## src/rtl/slice_unloader_if.sv

```systemverilog
// Handshake bundle for slice_unloader: slice input (valid/ready/data) and
// serial bit output (valid/ready/bit). The master drives slices in and
// accepts bits out. The slave is the unloader itself.
interface slice_unloader_if #(
   parameter int WORD_LENGTH = 25
);
   logic                   in_valid;
   logic                   in_ready;
   logic [WORD_LENGTH-1:0] in_data;
   logic                   out_bit;
   logic                   out_valid;
   logic                   out_ready;

   modport master (
      output in_valid, in_data, out_ready,
      input  in_ready, out_bit, out_valid
   );

   modport slave (
      input  in_valid, in_data, out_ready,
      output in_ready, out_bit, out_valid
   );
endinterface

```

## src/rtl/slice_unloader.sv

```systemverilog
// slice_unloader: reader side of the 25-bit slice load path. Accepts one
// slice per page and drains it LSB first as a serial bit stream, walking
// NUM_PAGE pages per frame. Optional macro SLICE_PARITY_EN appends one even
// parity bit after each slice (26 bits per page instead of 25).
//
// state   | meaning
// --------+-----------------------------------------------------------
// S_IDLE  | waiting for start; busy low
// S_LOAD  | in_ready high, waiting for a slice on the input handshake
// S_SHIFT | out_valid high, sending bits LSB first (plus parity bit)
// S_DONE  | done pulse for one cycle, then back to S_IDLE
module slice_unloader #(
   parameter int WORD_LENGTH = 25,
   parameter int NUM_PAGE    = 64,
   parameter int PAGE_BITS   = 6,
   parameter int BIT_BITS    = 5
) (
   input  logic                 clk,
   input  logic                 rst,
   input  logic                 start,
   slice_unloader_if.slave      bus,
   output logic [PAGE_BITS-1:0] page_idx,
   output logic                 busy,
   output logic                 done
);

`ifdef SLICE_PARITY_EN
   // Bit index WORD_LENGTH is the parity bit that follows the slice.
   localparam logic [BIT_BITS-1:0] LAST_BIT = BIT_BITS'(WORD_LENGTH);
`else
   localparam logic [BIT_BITS-1:0] LAST_BIT = BIT_BITS'(WORD_LENGTH - 1);
`endif
   localparam logic [PAGE_BITS-1:0] LAST_PAGE = PAGE_BITS'(NUM_PAGE - 1);

   typedef enum logic [1:0] {S_IDLE, S_LOAD, S_SHIFT, S_DONE} state_t;

   state_t                 state;
   logic [WORD_LENGTH-1:0] shift_reg;
   logic [BIT_BITS-1:0]    bit_cnt;
   logic                   in_ready_q;
   logic                   out_valid_q;
   logic                   fill_bit;

   // out_bit is taken straight from the shift register LSB, so it is a flop
   // output and stays put while the downstream stalls.
   assign bus.in_ready  = in_ready_q;
   assign bus.out_valid = out_valid_q;
   assign bus.out_bit   = shift_reg[0];

`ifdef SLICE_PARITY_EN
   logic parity;

   // Capture even parity of the slice at load. It fills in from the top
   // while shifting, so after the 25th shift it sits in shift_reg[0].
   always_ff @(posedge clk or negedge rst) begin
      if (!rst)
         parity <= 1'b0;
      else if (state == S_LOAD && bus.in_valid && in_ready_q)
         parity <= ^bus.in_data;
   end

   assign fill_bit = parity;
`else
   assign fill_bit = 1'b0;
`endif

   // Main sequencer: frame/page/bit walk with registered handshake outputs.
   always_ff @(posedge clk or negedge rst) begin
      if (!rst) begin
         state       <= S_IDLE;
         shift_reg   <= '0;
         bit_cnt     <= '0;
         page_idx    <= '0;
         in_ready_q  <= 1'b0;
         out_valid_q <= 1'b0;
         busy        <= 1'b0;
         done        <= 1'b0;
      end else begin
         done <= 1'b0;
         case (state)
            S_IDLE: begin
               if (start) begin
                  state      <= S_LOAD;
                  busy       <= 1'b1;
                  in_ready_q <= 1'b1;
                  page_idx   <= '0;
               end
            end
            S_LOAD: begin
               if (bus.in_valid && in_ready_q) begin
                  shift_reg   <= bus.in_data;
                  bit_cnt     <= '0;
                  in_ready_q  <= 1'b0;
                  out_valid_q <= 1'b1;
                  state       <= S_SHIFT;
               end
            end
            S_SHIFT: begin
               if (bus.out_ready) begin
                  if (bit_cnt == LAST_BIT) begin
                     // Clear leftovers so out_bit idles low between slices.
                     shift_reg   <= '0;
                     bit_cnt     <= '0;
                     out_valid_q <= 1'b0;
                     if (page_idx == LAST_PAGE) begin
                        state    <= S_DONE;
                        done     <= 1'b1;
                        busy     <= 1'b0;
                        page_idx <= '0;
                     end else begin
                        page_idx   <= page_idx + PAGE_BITS'(1);
                        in_ready_q <= 1'b1;
                        state      <= S_LOAD;
                     end
                  end else begin
                     shift_reg <= {fill_bit, shift_reg[WORD_LENGTH-1:1]};
                     bit_cnt   <= bit_cnt + BIT_BITS'(1);
                  end
               end
            end
            S_DONE: begin
               state <= S_IDLE;
            end
            default: begin
               state <= S_IDLE;
            end
         endcase
      end
   end

endmodule

```

## src/flat_wrapper.sv

```systemverilog
// flat-port wrapper written by rule: the top's interface ports become plain ports
module slice_unloader_flat 
#(
   parameter int WORD_LENGTH = 25,
   parameter int NUM_PAGE    = 64,
   parameter int PAGE_BITS   = 6,
   parameter int BIT_BITS    = 5
)
  (clk, rst, start, page_idx, busy, done, bus_in_valid, bus_in_data, bus_out_ready, bus_in_ready, bus_out_bit, bus_out_valid);
  slice_unloader_if #(.WORD_LENGTH(WORD_LENGTH)) bus_i ();
  input  logic clk;
  input  logic rst;
  input  logic start;
  output logic [PAGE_BITS-1:0] page_idx;
  output logic busy;
  output logic done;
  input wire logic [$bits(bus_i.in_valid)-1:0] bus_in_valid;
  input wire logic [$bits(bus_i.in_data)-1:0] bus_in_data;
  input wire logic [$bits(bus_i.out_ready)-1:0] bus_out_ready;
  output wire logic [$bits(bus_i.in_ready)-1:0] bus_in_ready;
  output wire logic [$bits(bus_i.out_bit)-1:0] bus_out_bit;
  output wire logic [$bits(bus_i.out_valid)-1:0] bus_out_valid;
  assign bus_i.in_valid = bus_in_valid;
  assign bus_i.in_data = bus_in_data;
  assign bus_i.out_ready = bus_out_ready;
  assign bus_in_ready = bus_i.in_ready;
  assign bus_out_bit = bus_i.out_bit;
  assign bus_out_valid = bus_i.out_valid;
  slice_unloader #(.WORD_LENGTH(WORD_LENGTH), .NUM_PAGE(NUM_PAGE), .PAGE_BITS(PAGE_BITS), .BIT_BITS(BIT_BITS)) u_core (.clk(clk), .rst(rst), .start(start), .bus(bus_i), .page_idx(page_idx), .busy(busy), .done(done));
endmodule
```

## config.mk

```make
export PLATFORM = asap7
export DESIGN_NAME = slice_unloader_flat
export DESIGN_NICKNAME = d
export VERILOG_FILES = /design/src/rtl/slice_unloader_if.sv /design/src/rtl/slice_unloader.sv /design/src/flat_wrapper.sv
export SDC_FILE = /design/constraint.sdc
export NUM_CORES = 1
export LEC_CHECK = 0
export CAP_MARGIN = 30
export CORE_MARGIN = 1.2
export CORE_UTILIZATION = 55
export CORNER = TC
export DETAILED_ROUTE_END_ITERATION = 12
export DONT_BUFFER_PORTS = 1
export GPL_TIMING_DRIVEN = 0
export PLACE_DENSITY = 0.81
export SKIP_CTS_REPAIR_TIMING = 1
export SYNTH_ARGS = -nofsm -noshare
export SYNTH_HDL_FRONTEND = slang
export SYNTH_SLANG_ARGS = --single-unit
```

## constraint.sdc

```tcl
# times in ps, capacitances in fF
create_clock -name clk -period 230 [get_ports clk]
set_input_delay 23 -clock clk [delete_from_list [all_inputs] [get_ports clk]]
set_output_delay 23 -clock clk [all_outputs]
set_load 1 [all_outputs]
```

### After elaboration in Yosys (flattened, before gate mapping)

Index checks and enable logic that the tools add are counted.

* bits in registers: 42
* input bits: 30
* output and inout port bits: 11

* $add $sub $neg: 2
* equal/unequal tests: 11
* mux-type cells: 37
* reductions and logical operators: 11

Operators with widths (count)
* $mux W25: 2
* $pmux W25 S2: 1
* $mux W24: 1
* $mux W6: 4
* $mux W1: 15
* $mux W5: 3
* $pmux W6 S2: 1
* $reduce_and A4 Y1: 3
* $mux W2: 5
* $pmux W5 S2: 1
* $pmux W2 S4: 1
* $add A6 B1 Y6 const B: 1
* $eq A6 B6 Y1 const B: 1
* $ne A2 B1 Y1 const B: 3
* $ne A2 B2 Y1 const B: 3
* $reduce_and A6 Y1: 1
* $add A5 B1 Y5 const B: 1
* $eq A5 B5 Y1 const B: 1
* $reduce_and A5 Y1: 1
* $eq A2 B2 Y1 const B: 2
* $pmux W1 S2: 2
* $reduce_bool A2 Y1: 2
* $pmux W1 S3: 1
* $reduce_and A3 Y1: 1
* other kinds (4): 4

### Logic depth before layout (Yosys ltp)

Gate-level depths: netlist (run 1).

* depth in word-level cells: 5
* mapped depth: 7

### Worst setup path before layout (run 1)

Ideal clock, no wire load.

* kind: flip-flop to flip-flop
* start point: reg u_core.state[1]
* end point: reg u_core.done
* library setup time: 24.5 ps
* arrival: 233.5 ps
* data required time: 205.5 ps
* slack: -28.0 ps
* cell stages (with the launch flop): 6
* period minus slack after synthesis: 258.0 ps
* cells stage by stage: DFFASRHQNx1 > INVx1 > AND2x2 > BUFx3 > AND4x1 > AND5x1

* cells in the longest elaborated chain, start to end: 2

RTL lines
* from (decl): line slice_unloader.sv:37 `state_t state;`
* from (signal assigned): line slice_unloader.sv:70 `state <= S_IDLE;`
* from (signal assigned): line slice_unloader.sv:83 `state <= S_LOAD;`
* from (signal assigned): line slice_unloader.sv:95 `state <= S_SHIFT;`
* $eq A2 B2 Y1: line slice_unloader.sv:80 `case (state)`
* $mux W1: line slice_unloader.sv:80
* to (signal assigned): line slice_unloader.sv:77 `done <= 1'b0;`
* to (signal assigned): line slice_unloader.sv:79 `done <= 1'b0;`
* to (signal assigned): line slice_unloader.sv:107 `done <= 1'b1;`
* to (decl): line slice_unloader.sv:24 `output logic done`

Every way passes these cells.
A chain may end at the register's enable or synchronous reset.

### Worst setup path in the final report (run 1)

* start point: reg u_core.in_ready_q (netlist: u_core.bus.in_ready)
* end point: reg u_core.bit_cnt[2]

* cells in the longest elaborated chain, start to end: 3

RTL lines
* from (decl): line slice_unloader.sv:40 `logic in_ready_q;`
* from (signal assigned): line slice_unloader.sv:74 `in_ready_q <= 1'b0;`
* from (signal assigned): line slice_unloader.sv:85 `in_ready_q <= 1'b1;`
* from (signal assigned): line slice_unloader.sv:93 `in_ready_q <= 1'b0;`
* $logic_and A1 B1 Y1: line slice_unloader.sv:90 `if (bus.in_valid && in_ready_q) begin`
* $ne A2 B1 Y1 (no line)
* $reduce_and A3 Y1 (no line)
* to (signal assigned): line slice_unloader.sv:117 `bit_cnt <= bit_cnt + BIT_BITS'(1);`
* to (decl): line slice_unloader.sv:39 `logic [BIT_BITS-1:0] bit_cnt;`

Every way passes these cells.

==> metrics, run 1 <==
global-route wire length before repair 870 µm; Die W 9.82 µm; crit path time final 258 ps; drt drc 0; Yosys warnings 1; vias in the first global route 1,847; CTS tree done; Lkg Pwr 29.2 nW; RePlAce Congestion 0.559; Max-slew headroom 42.4%; Initial Utilization 58.8%; outcome finished with violations; failing checks setup timing; Final Non-Filler Cells 381; Clock Tree Buf Depth 2; M4 routed WL 77 µm; clock sinks 42; syn_area_per_cell 0.156 µm²; worst vdd ir 4.47 mV; Overall Power 0.796 mW; Hold Violations, Final 0; initial DRC count 47; WL M3 352 µm; Post-Place Cell Area 33.6 µm²; crit path DAT 298 ps; Routed WL per cell 1.78 µm; Unique masters post-synth 30; Die Area 96.5 µm²; num ports 41; Data required, critical path 269 ps; max-slew violations 0; gr ovfl total 0; design area 41.0 µm²; largest net degree at the start of global routing 43; Hold Crit Class primary input to flip-flop; Synth Instances 194; FP Rows 26; Setup Crit Path Kind flip-flop to flip-flop; Cells after DPL 287; post-route ant nets 0; Clock Tree Root BUFx2; CP Launch Type flip-flop; fraction of the mapped netlist area in compound gates 24.9%; Fillers 216; final wirelength 678 µm; Slew @ Worst Pin 184 ps; clk_skew 6.38 ps; xor and xnor area share after synthesis 0%; die height 9.82 µm; Worst-Skew Late Latency 56 ps; clock share of power 13.0%; synthesized flop and latch total 42; simple logic cell fraction of the synthesized area 12.5%; period utilization 112%; max-cap viol count 0; PortBufs 0; Max Fanout on Critical Path 5; Area Growth Syn to Fin 35.4%; TritonCTS Buffers 5; fin worst setup slack -28.4 ps; vias 2,571; NetSw 0.279 mW; Nets 358; fmax 3870 MHz; # setup viols final 42; Pint 0.517 mW; DR pass1 iterations 4; P per Cell Area 19,400 nW/µm²; Adder-Cell Fraction of Synth Area 0%; r2r startpoint u_core.bus.in_ready; crit end category flip-flop; largest family of logic cells by synthesized area compound AO/OA/AOI/OAI gates; htree depth 2; total track usage 6.92%; origin of the worst min-delay path bus_in_data[2]; Comb pwr share 45.7%; Post-DP HPWL 397 µm; Hold Slack 1.17 ps; sequential share of power 41.3%; total core area 51.6 µm²; crit path from u_core.bus.in_ready; CTS clk-pin slew, worst paths 42 ps; Synth Cell Area 30.3 µm²; ratio of cells with drive above 1 in the final layout 45.3%; final core occ 79.6%; Largest register FFs 25; M2 wire length 214 µm; pre-CTS setup slack -46.9 ps; setup TNS -860 ps; Switching Share 35.1%; # diodes 0; unrepaired setup endpoints after global routing true; DR vias/cell 6.75; register area share after synthesis 52.5%
-- cell families after synthesis --
| family | count (synthesis) |
|---|---|
| AO/OA/AOI/OAI | 57 |
| buffers and inverters | 53 |
| flip-flops | 42 |
| AND/OR/NAND/NOR | 41 |
| other | 1 |
-- final timing paths --
| check | endpoint | slack (ps) | cells after the start |
|---|---|---|---|
| worst max-delay path | u_core.bit_cnt[2] | -28 | 7 |
| worst min-delay path | u_core.shift_reg[2] | 1 | 3 |
| worst max register to register | u_core.bit_cnt[2] | -28 | 7 |
| worst min register to register | u_core.shift_reg[23] | 66 | 2 |
| max in group asynchronous | u_core.shift_reg[0] | 177 | 2 |
| min in group asynchronous | u_core.shift_reg[21] | 7 | 2 |
-- critical path, cell delays in order (launching register included) --
cell,delay [ps]
DFFASRHQNx1,79
INVx3,16
AND4x1,35
BUFx6f,21
AOI21x1,19
BUFx6f,27
OR3x1,29
AOI21x1,14
-- area by class of cell --
class | count | area (µm²) | area share, %
flip-flops and latches | 42 | 15.9 | 38.8
multi-input cells | 98 | 11.5 | 28.0
repair buffers | 86 | 6.46 | 15.7
inverters | 43 | 1.95 | 4.76
tie cells | 42 | 1.84 | 4.48
well taps | 52 | 1.52 | 3.70
plain buffers | 10 | 1.25 | 3.06
clock buffers | 6 | 0.437 | 1.07
clock inverters | 2 | 0.160 | 0.391
-- layer usage --
metal  GRT usage [%]  vias to the layer above  part of all wire (%)
M3              12.8                      223                    52
M2              15.9                     1387                    32
M5              2.87                        0                   5.0
M1                 -                      926                     -
M4              2.56                       35                    11
M6                 0                        0                     0
M7                 0                        -                     0
-- cell usage after synthesis --
cell | instances | area (µm²)
AO221x1 | 5 | 0.729
OR4x1 | 1 | 0.102
AND4x1 | 4 | 0.408
INVx1 | 40 | 1.75
BUFx6f | 4 | 0.583
AND2x2 | 6 | 0.525
AO21x1 | 15 | 1.31
OR5x1 | 2 | 0.233
DFFASRHQNx1 | 42 | 15.9
AO222x2 | 21 | 3.67
AO32x1 | 1 | 0.117
AO22x1 | 1 | 0.131
BUFx3 | 3 | 0.262
AND3x1 | 11 | 0.962
AND3x2 | 1 | 0.102
AOI22x1 | 1 | 0.146
NAND2x1 | 4 | 0.350
BUFx2 | 3 | 0.219
OR2x2 | 2 | 0.175
TIEHIx1 | 1 | 0.0437
OA211x2 | 1 | 0.117
AOI21x1 | 2 | 0.233
AND5x1 | 2 | 0.233
OR3x1 | 3 | 0.262
INVx3 | 1 | 0.0729
OA21x2 | 7 | 0.714
INVx2 | 2 | 0.117
OAI22x1 | 1 | 0.146
NOR2x1 | 5 | 0.437
OAI21x1 | 2 | 0.233
-- cell usage in the layout, fill, tap and decap left out, types with 2 or more instances in the layout --
| cell type | n |
|---|---|
| BUFx2 | 81 |
| DFFASRHQNx1 | 42 |
| TIEHIx1 | 42 |
| INVx1 | 39 |
| AO222x2 | 21 |
| AO21x1 | 15 |
| BUFx3 | 14 |
| AND3x1 | 10 |
| BUFx6f | 7 |
| OA21x2 | 7 |
| NOR2x1 | 5 |
| AO221x1 | 5 |
| AND2x2 | 5 |
| AND4x1 | 4 |
| INVx2 | 3 |
| NAND2x1 | 3 |
| OR3x1 | 3 |
| INVx3 | 2 |
| AND5x1 | 2 |
| AOI21x1 | 2 |
| OR5x1 | 2 |
| AND3x2 | 2 |
| OAI21x1 | 2 |
| OR2x2 | 2 |
-- power groups by stage --
| stage | sequential [mW] | clock, mW | combinational (mW) |
|---|---|---|---|
| floorplan | 0.333 | 0 | 0.254 |
| global placement | 0.336 | 0 | 0.276 |
| detailed placement | 0.338 | 0 | 0.278 |
| CTS | 0.331 | 0.102 | 0.279 |
| global route | 0.333 | 0.108 | 0.378 |
| finish | 0.329 | 0.103 | 0.364 |
No activity file was read; power rests on OpenSTA's default activity.
==> inputs of run 2 (changes only) <==
--- a/config.mk
+++ b/config.mk
@@ -12,6 +12,7 @@
 export DETAILED_ROUTE_END_ITERATION = 12
 export DONT_BUFFER_PORTS = 1
 export GPL_TIMING_DRIVEN = 0
+export HOLD_SLACK_MARGIN = 8.0
 export PLACE_DENSITY = 0.81
 export SKIP_CTS_REPAIR_TIMING = 1
 export SYNTH_ARGS = -nofsm -noshare
==> metrics, run 2 (synthesis gave the netlist of run 1 again) <==
Overall Power 0.803 mW; post-route ant nets 0; # diodes 0; RePlAce Congestion 0.559; clock sinks 42; FP Rows 26; CP delay by family, top flip-flops; most frequent cells in the layout BUFx2, DFFASRHQNx1, TIEHIx1, INVx1, AO222x2; Die W 9.82 µm; Lkg Pwr 29.9 nW; CTS tree done; Slew @ Worst Pin 180 ps; fmax 3870 MHz; pre-CTS setup slack -46.9 ps; Area Growth Syn to Fin 37.8%; CP Launch Type flip-flop; Data required, critical path 270 ps; failing checks setup timing; slowest CP cell DFFASRHQNx1; ratio of cells with drive above 1 in the final layout 46.9%; area occupied by multi-input gates 11.5 µm²; crit path from u_core.bus.in_ready; unrepaired setup endpoints after global routing true; Max Fanout on Critical Path 5; Initial Utilization 58.8%; Fillers 209; final core occ 81.0%; vias in the first global route 1,847; Max-slew headroom 43.8%; initial DRC count 69; crit path time final 258 ps; max-cap viol count 0; Post-DP HPWL 397 µm; Cell Chain, Critical Path INVx3 -> AND4x1 -> BUFx6f -> AOI21x1 -> BUFx6f -> OR3x1 -> AOI21x1; Cells after DPL 287; clk_skew 5.57 ps; Worst-Skew Late Latency 56 ps; global-route wire length before repair 870 µm; Clock Tree Buf Depth 2; Clock Tree Root BUFx2; htree depth 2; crit end category flip-flop; CTS clk-pin slew, worst paths 39 ps; num ports 41; fin worst setup slack -28.3 ps; largest net degree at the start of global routing 43; crit-path max cell delay 79 ps; die height 9.82 µm; final wirelength 711 µm; total track usage 6.92%; PortBufs 0; outcome finished with violations; DR vias/cell 6.62; max-slew violations 0; P per Cell Area 19,200 nW/µm²; # setup viols final 41; worst vdd ir 5.81 mV; Routed WL per cell 1.82 µm; commonest non-fill, non-tap cell in the layout BUFx2; Largest register FFs 25; setup TNS -863 ps; Final Non-Filler Cells 391; r2r startpoint u_core.bus.in_ready; vias 2,588; Buf/Inv on CP 3; Hold Crit Class primary input to async pin; Setup Crit Path Kind flip-flop to flip-flop; Nets 368; TritonCTS Buffers 5; crit path DAT 298 ps; Register Area 15.9 µm²; total core area 51.6 µm²; gr ovfl total 0; Hold Violations, Final 0; drt drc 0; DR pass1 iterations 4; period utilization 112%; Die Area 96.5 µm²
[run 2: cell type report]
cell class | instances | area share (%)
clock buffers | 6 | 1.05
inverters | 43 | 4.68
repair buffers | 96 | 17.2
multi-input cells | 98 | 27.5
clock inverters | 2 | 0.384
plain buffers | 10 | 3.00
flip-flops and latches | 42 | 38.1
well taps | 52 | 3.63
tie cells | 42 | 4.40
[run 2: worst register-to-register path, delay by kind of cell, from the launching register on]
family / cells / stage delay [ps]
flip-flops: 1 / 79
buffers and inverters: 3 / 66
AND/OR/NAND/NOR: 2 / 65
AO/OA/AOI/OAI: 2 / 34
[run 2: power by group]
group	internal (mW)	switching (mW)
sequential	0.290	0.0391
clock	0.0304	0.0719
combinational	0.201	0.170
total	0.521	0.281
[run 2: path summary, 6_finish.rpt]
kind                                             end  slack, ps  cells past startpoint
min in group clk                 u_core.bus.in_ready         12                      4
max in group asynchronous         u_core.page_idx[1]        179                      2
worst max-delay path               u_core.bit_cnt[2]        -28                      7
worst min register to register  u_core.shift_reg[23]         69                      2
worst min-delay path            u_core.shift_reg[21]         11                      2
worst max register to register     u_core.bit_cnt[2]        -28                      7
[run 2: per-stage QoR]
| stage | hold WS, ps | area [µm²] |
|---|---|---|
| 6_report | 10.6 | 41.8 |
| 5_1_grt | 10.4 | 41.8 |
| 4_1_cts | -64.8 | 34.2 |
| 3_5_place_dp | 2.52 | 33.6 |
| 3_3_place_gp | 2.64 | 33.6 |
| 2_1_floorplan | 1.84 | 32.1 |
[run 2: per-layer routing]
layer | vias to the layer above | track usage (%) | wire length (µm)
M1 | 946 | - | -
M2 | 1362 | 15.9 | 216
M3 | 237 | 12.8 | 373
M4 | 43 | 2.56 | 82
M5 | 0 | 2.87 | 39
M6 | 0 | 0 | 0
M7 | - | 0 | 0
==> inputs of run 3 (changes only) <==
--- a/config.mk
+++ b/config.mk
@@ -6,8 +6,10 @@
 export NUM_CORES = 1
 export LEC_CHECK = 0
 export CAP_MARGIN = 30
+export CELL_PAD_IN_SITES_DETAIL_PLACEMENT = 1
+export CELL_PAD_IN_SITES_GLOBAL_PLACEMENT = 1
 export CORE_MARGIN = 1.2
-export CORE_UTILIZATION = 55
+export CORE_UTILIZATION = 45
 export CORNER = TC
 export DETAILED_ROUTE_END_ITERATION = 12
 export DONT_BUFFER_PORTS = 1
==> metrics, run 3 (synthesis gave the netlist of run 1 again) <==
final wirelength 881 µm; Die W 10.6 µm; Routed WL per cell 2.20 µm; design area 42.3 µm²; Cell Chain, Critical Path INVx1 -> OR5x1 -> AND3x2 -> BUFx6f -> AO222x2; crit end category flip-flop; Overall Power 0.825 mW; total core area 63.8 µm²; initial DRC count 73; r2r worst-path depth 5; TritonCTS Buffers 5; Buf/Inv on CP 2; DR vias/cell 6.57; vias in the first global route 1,963; drt drc 0; setup TNS -1231 ps; Fillers 513; CP Launch Type flip-flop; htree depth 2; crit path DAT 322 ps; die height 10.6 µm; WL M3 486 µm; sequential share of power 40.1%; Pint 0.534 mW; Initial Utilization 47.5%; max-slew violations 0; crit path time final 268 ps; Clock Tree Root BUFx2; final core occ 66.2%; Lkg Pwr 30.5 nW; Max Fanout on Critical Path 10; num ports 41; Switching Share 35.3%; fin worst setup slack -38.0 ps; Hold Violations, Final 0; post-route ant nets 0; fmax 3730 MHz; NetSw 0.291 mW; Clock Tree Buf Depth 2; Comb pwr share 45.3%; Hold Crit Class primary input to async pin; # setup viols final 41; vias 2,628; Largest register FFs 25; total track usage 6.70%; unrepaired setup endpoints after global routing true; pre-CTS setup slack -50.1 ps; clock sinks 42; most frequent cells in the layout BUFx2, DFFASRHQNx1, TIEHIx1, INVx1, AO222x2; CTS clk-pin slew, worst paths 42 ps; gr ovfl total 0; Post-Place Cell Area 33.8 µm²; worst vdd ir 4.72 mV; M4 routed WL 69 µm; period utilization 117%; critical path depth 5; Post-DP HPWL 434 µm; Data required, critical path 284 ps; clock share of power 14.6%; Max-slew headroom 39.9%; FP Rows 29; outcome finished with violations; P per Cell Area 19,500 nW/µm²; Setup Crit Path Kind flip-flop to flip-flop; global-route wire length before repair 959 µm; PortBufs 0; CTS tree done; Nets 371; DR pass1 iterations 4; RePlAce Congestion 0.581; slowest CP cell DFFASRHQNx1; M2 wire length 280 µm; clk_skew 5.89 ps; Die Area 113 µm²; crit-path max cell delay 85 ps; commonest non-fill, non-tap cell in the layout BUFx2; failing checks setup timing; max-cap viol count 0; Area Growth Syn to Fin 39.4%; ratio of cells with drive above 1 in the final layout 47.7%; Slew @ Worst Pin 192 ps; Worst-Skew Late Latency 56 ps; CP delay by family, top simple AND/OR/NAND/NOR gates; # diodes 0; largest net degree at the start of global routing 43
run 3: through the flow:
step,instances,hold WS (ps)
after floorplan,235,1.84
after global placement,293,2.55
after detailed placement,293,2.56
after CTS,301,-66.1
after global routing,400,11.5
final,400,8.69
run 3: worst paths after layout:
path / slack, ps / from / endpoint
worst max-delay path: -38 / u_core.bit_cnt[1] / u_core.shift_reg[20]
worst min-delay path: 9 / rst / u_core.shift_reg[22]
max in group asynchronous: 174 / rst / u_core.page_idx[3]
worst min register to register: 68 / u_core.shift_reg[24] / u_core.shift_reg[24]
min in group clk: 15 / bus_in_data[24] / u_core.shift_reg[24]
worst max register to register: -38 / u_core.bit_cnt[1] / u_core.shift_reg[20]
run 3: area by class of cell:
| type | instances | area [µm²] | area share, % |
|---|---|---|---|
| plain buffers | 10 | 1.12 | 2.66 |
| repair buffers | 99 | 7.54 | 17.8 |
| clock inverters | 1 | 0.102 | 0.242 |
| multi-input cells | 98 | 11.4 | 27.1 |
| tie cells | 42 | 1.84 | 4.35 |
| clock buffers | 7 | 0.642 | 1.52 |
| inverters | 43 | 1.95 | 4.62 |
| flip-flops and latches | 42 | 15.9 | 37.7 |
| well taps | 58 | 1.69 | 4.00 |
run 3: power by group through the flow:
stage / registers [mW] / clock network (mW) / logic, mW
after floorplan: 0.333 / 0 / 0.254
after CTS: 0.331 / 0.122 / 0.280
after global routing: 0.334 / 0.127 / 0.392
after global placement: 0.337 / 0 / 0.277
final: 0.331 / 0.121 / 0.374
after detailed placement: 0.338 / 0 / 0.279
run 3: routing by layer:
| metal | up-vias | GRT usage (%) | share of wire [%] |
|---|---|---|---|
| M7 | - | 0 | 0 |
| M6 | 0 | 0 | 0 |
| M5 | 0 | 3.33 | 5.1 |
| M4 | 40 | 2.06 | 7.8 |
| M3 | 187 | 12.0 | 55 |
| M2 | 1449 | 15.8 | 32 |
| M1 | 952 | - | - |
run 3: worst register-to-register path: cells and delay by family, from the launching register on:
kind | cells | stage delay, ps
DFF | 1 | 85
and+or+nand+nor | 2 | 93
buffers and inverters | 2 | 44
AOI/OAI and AO/OA | 1 | 45
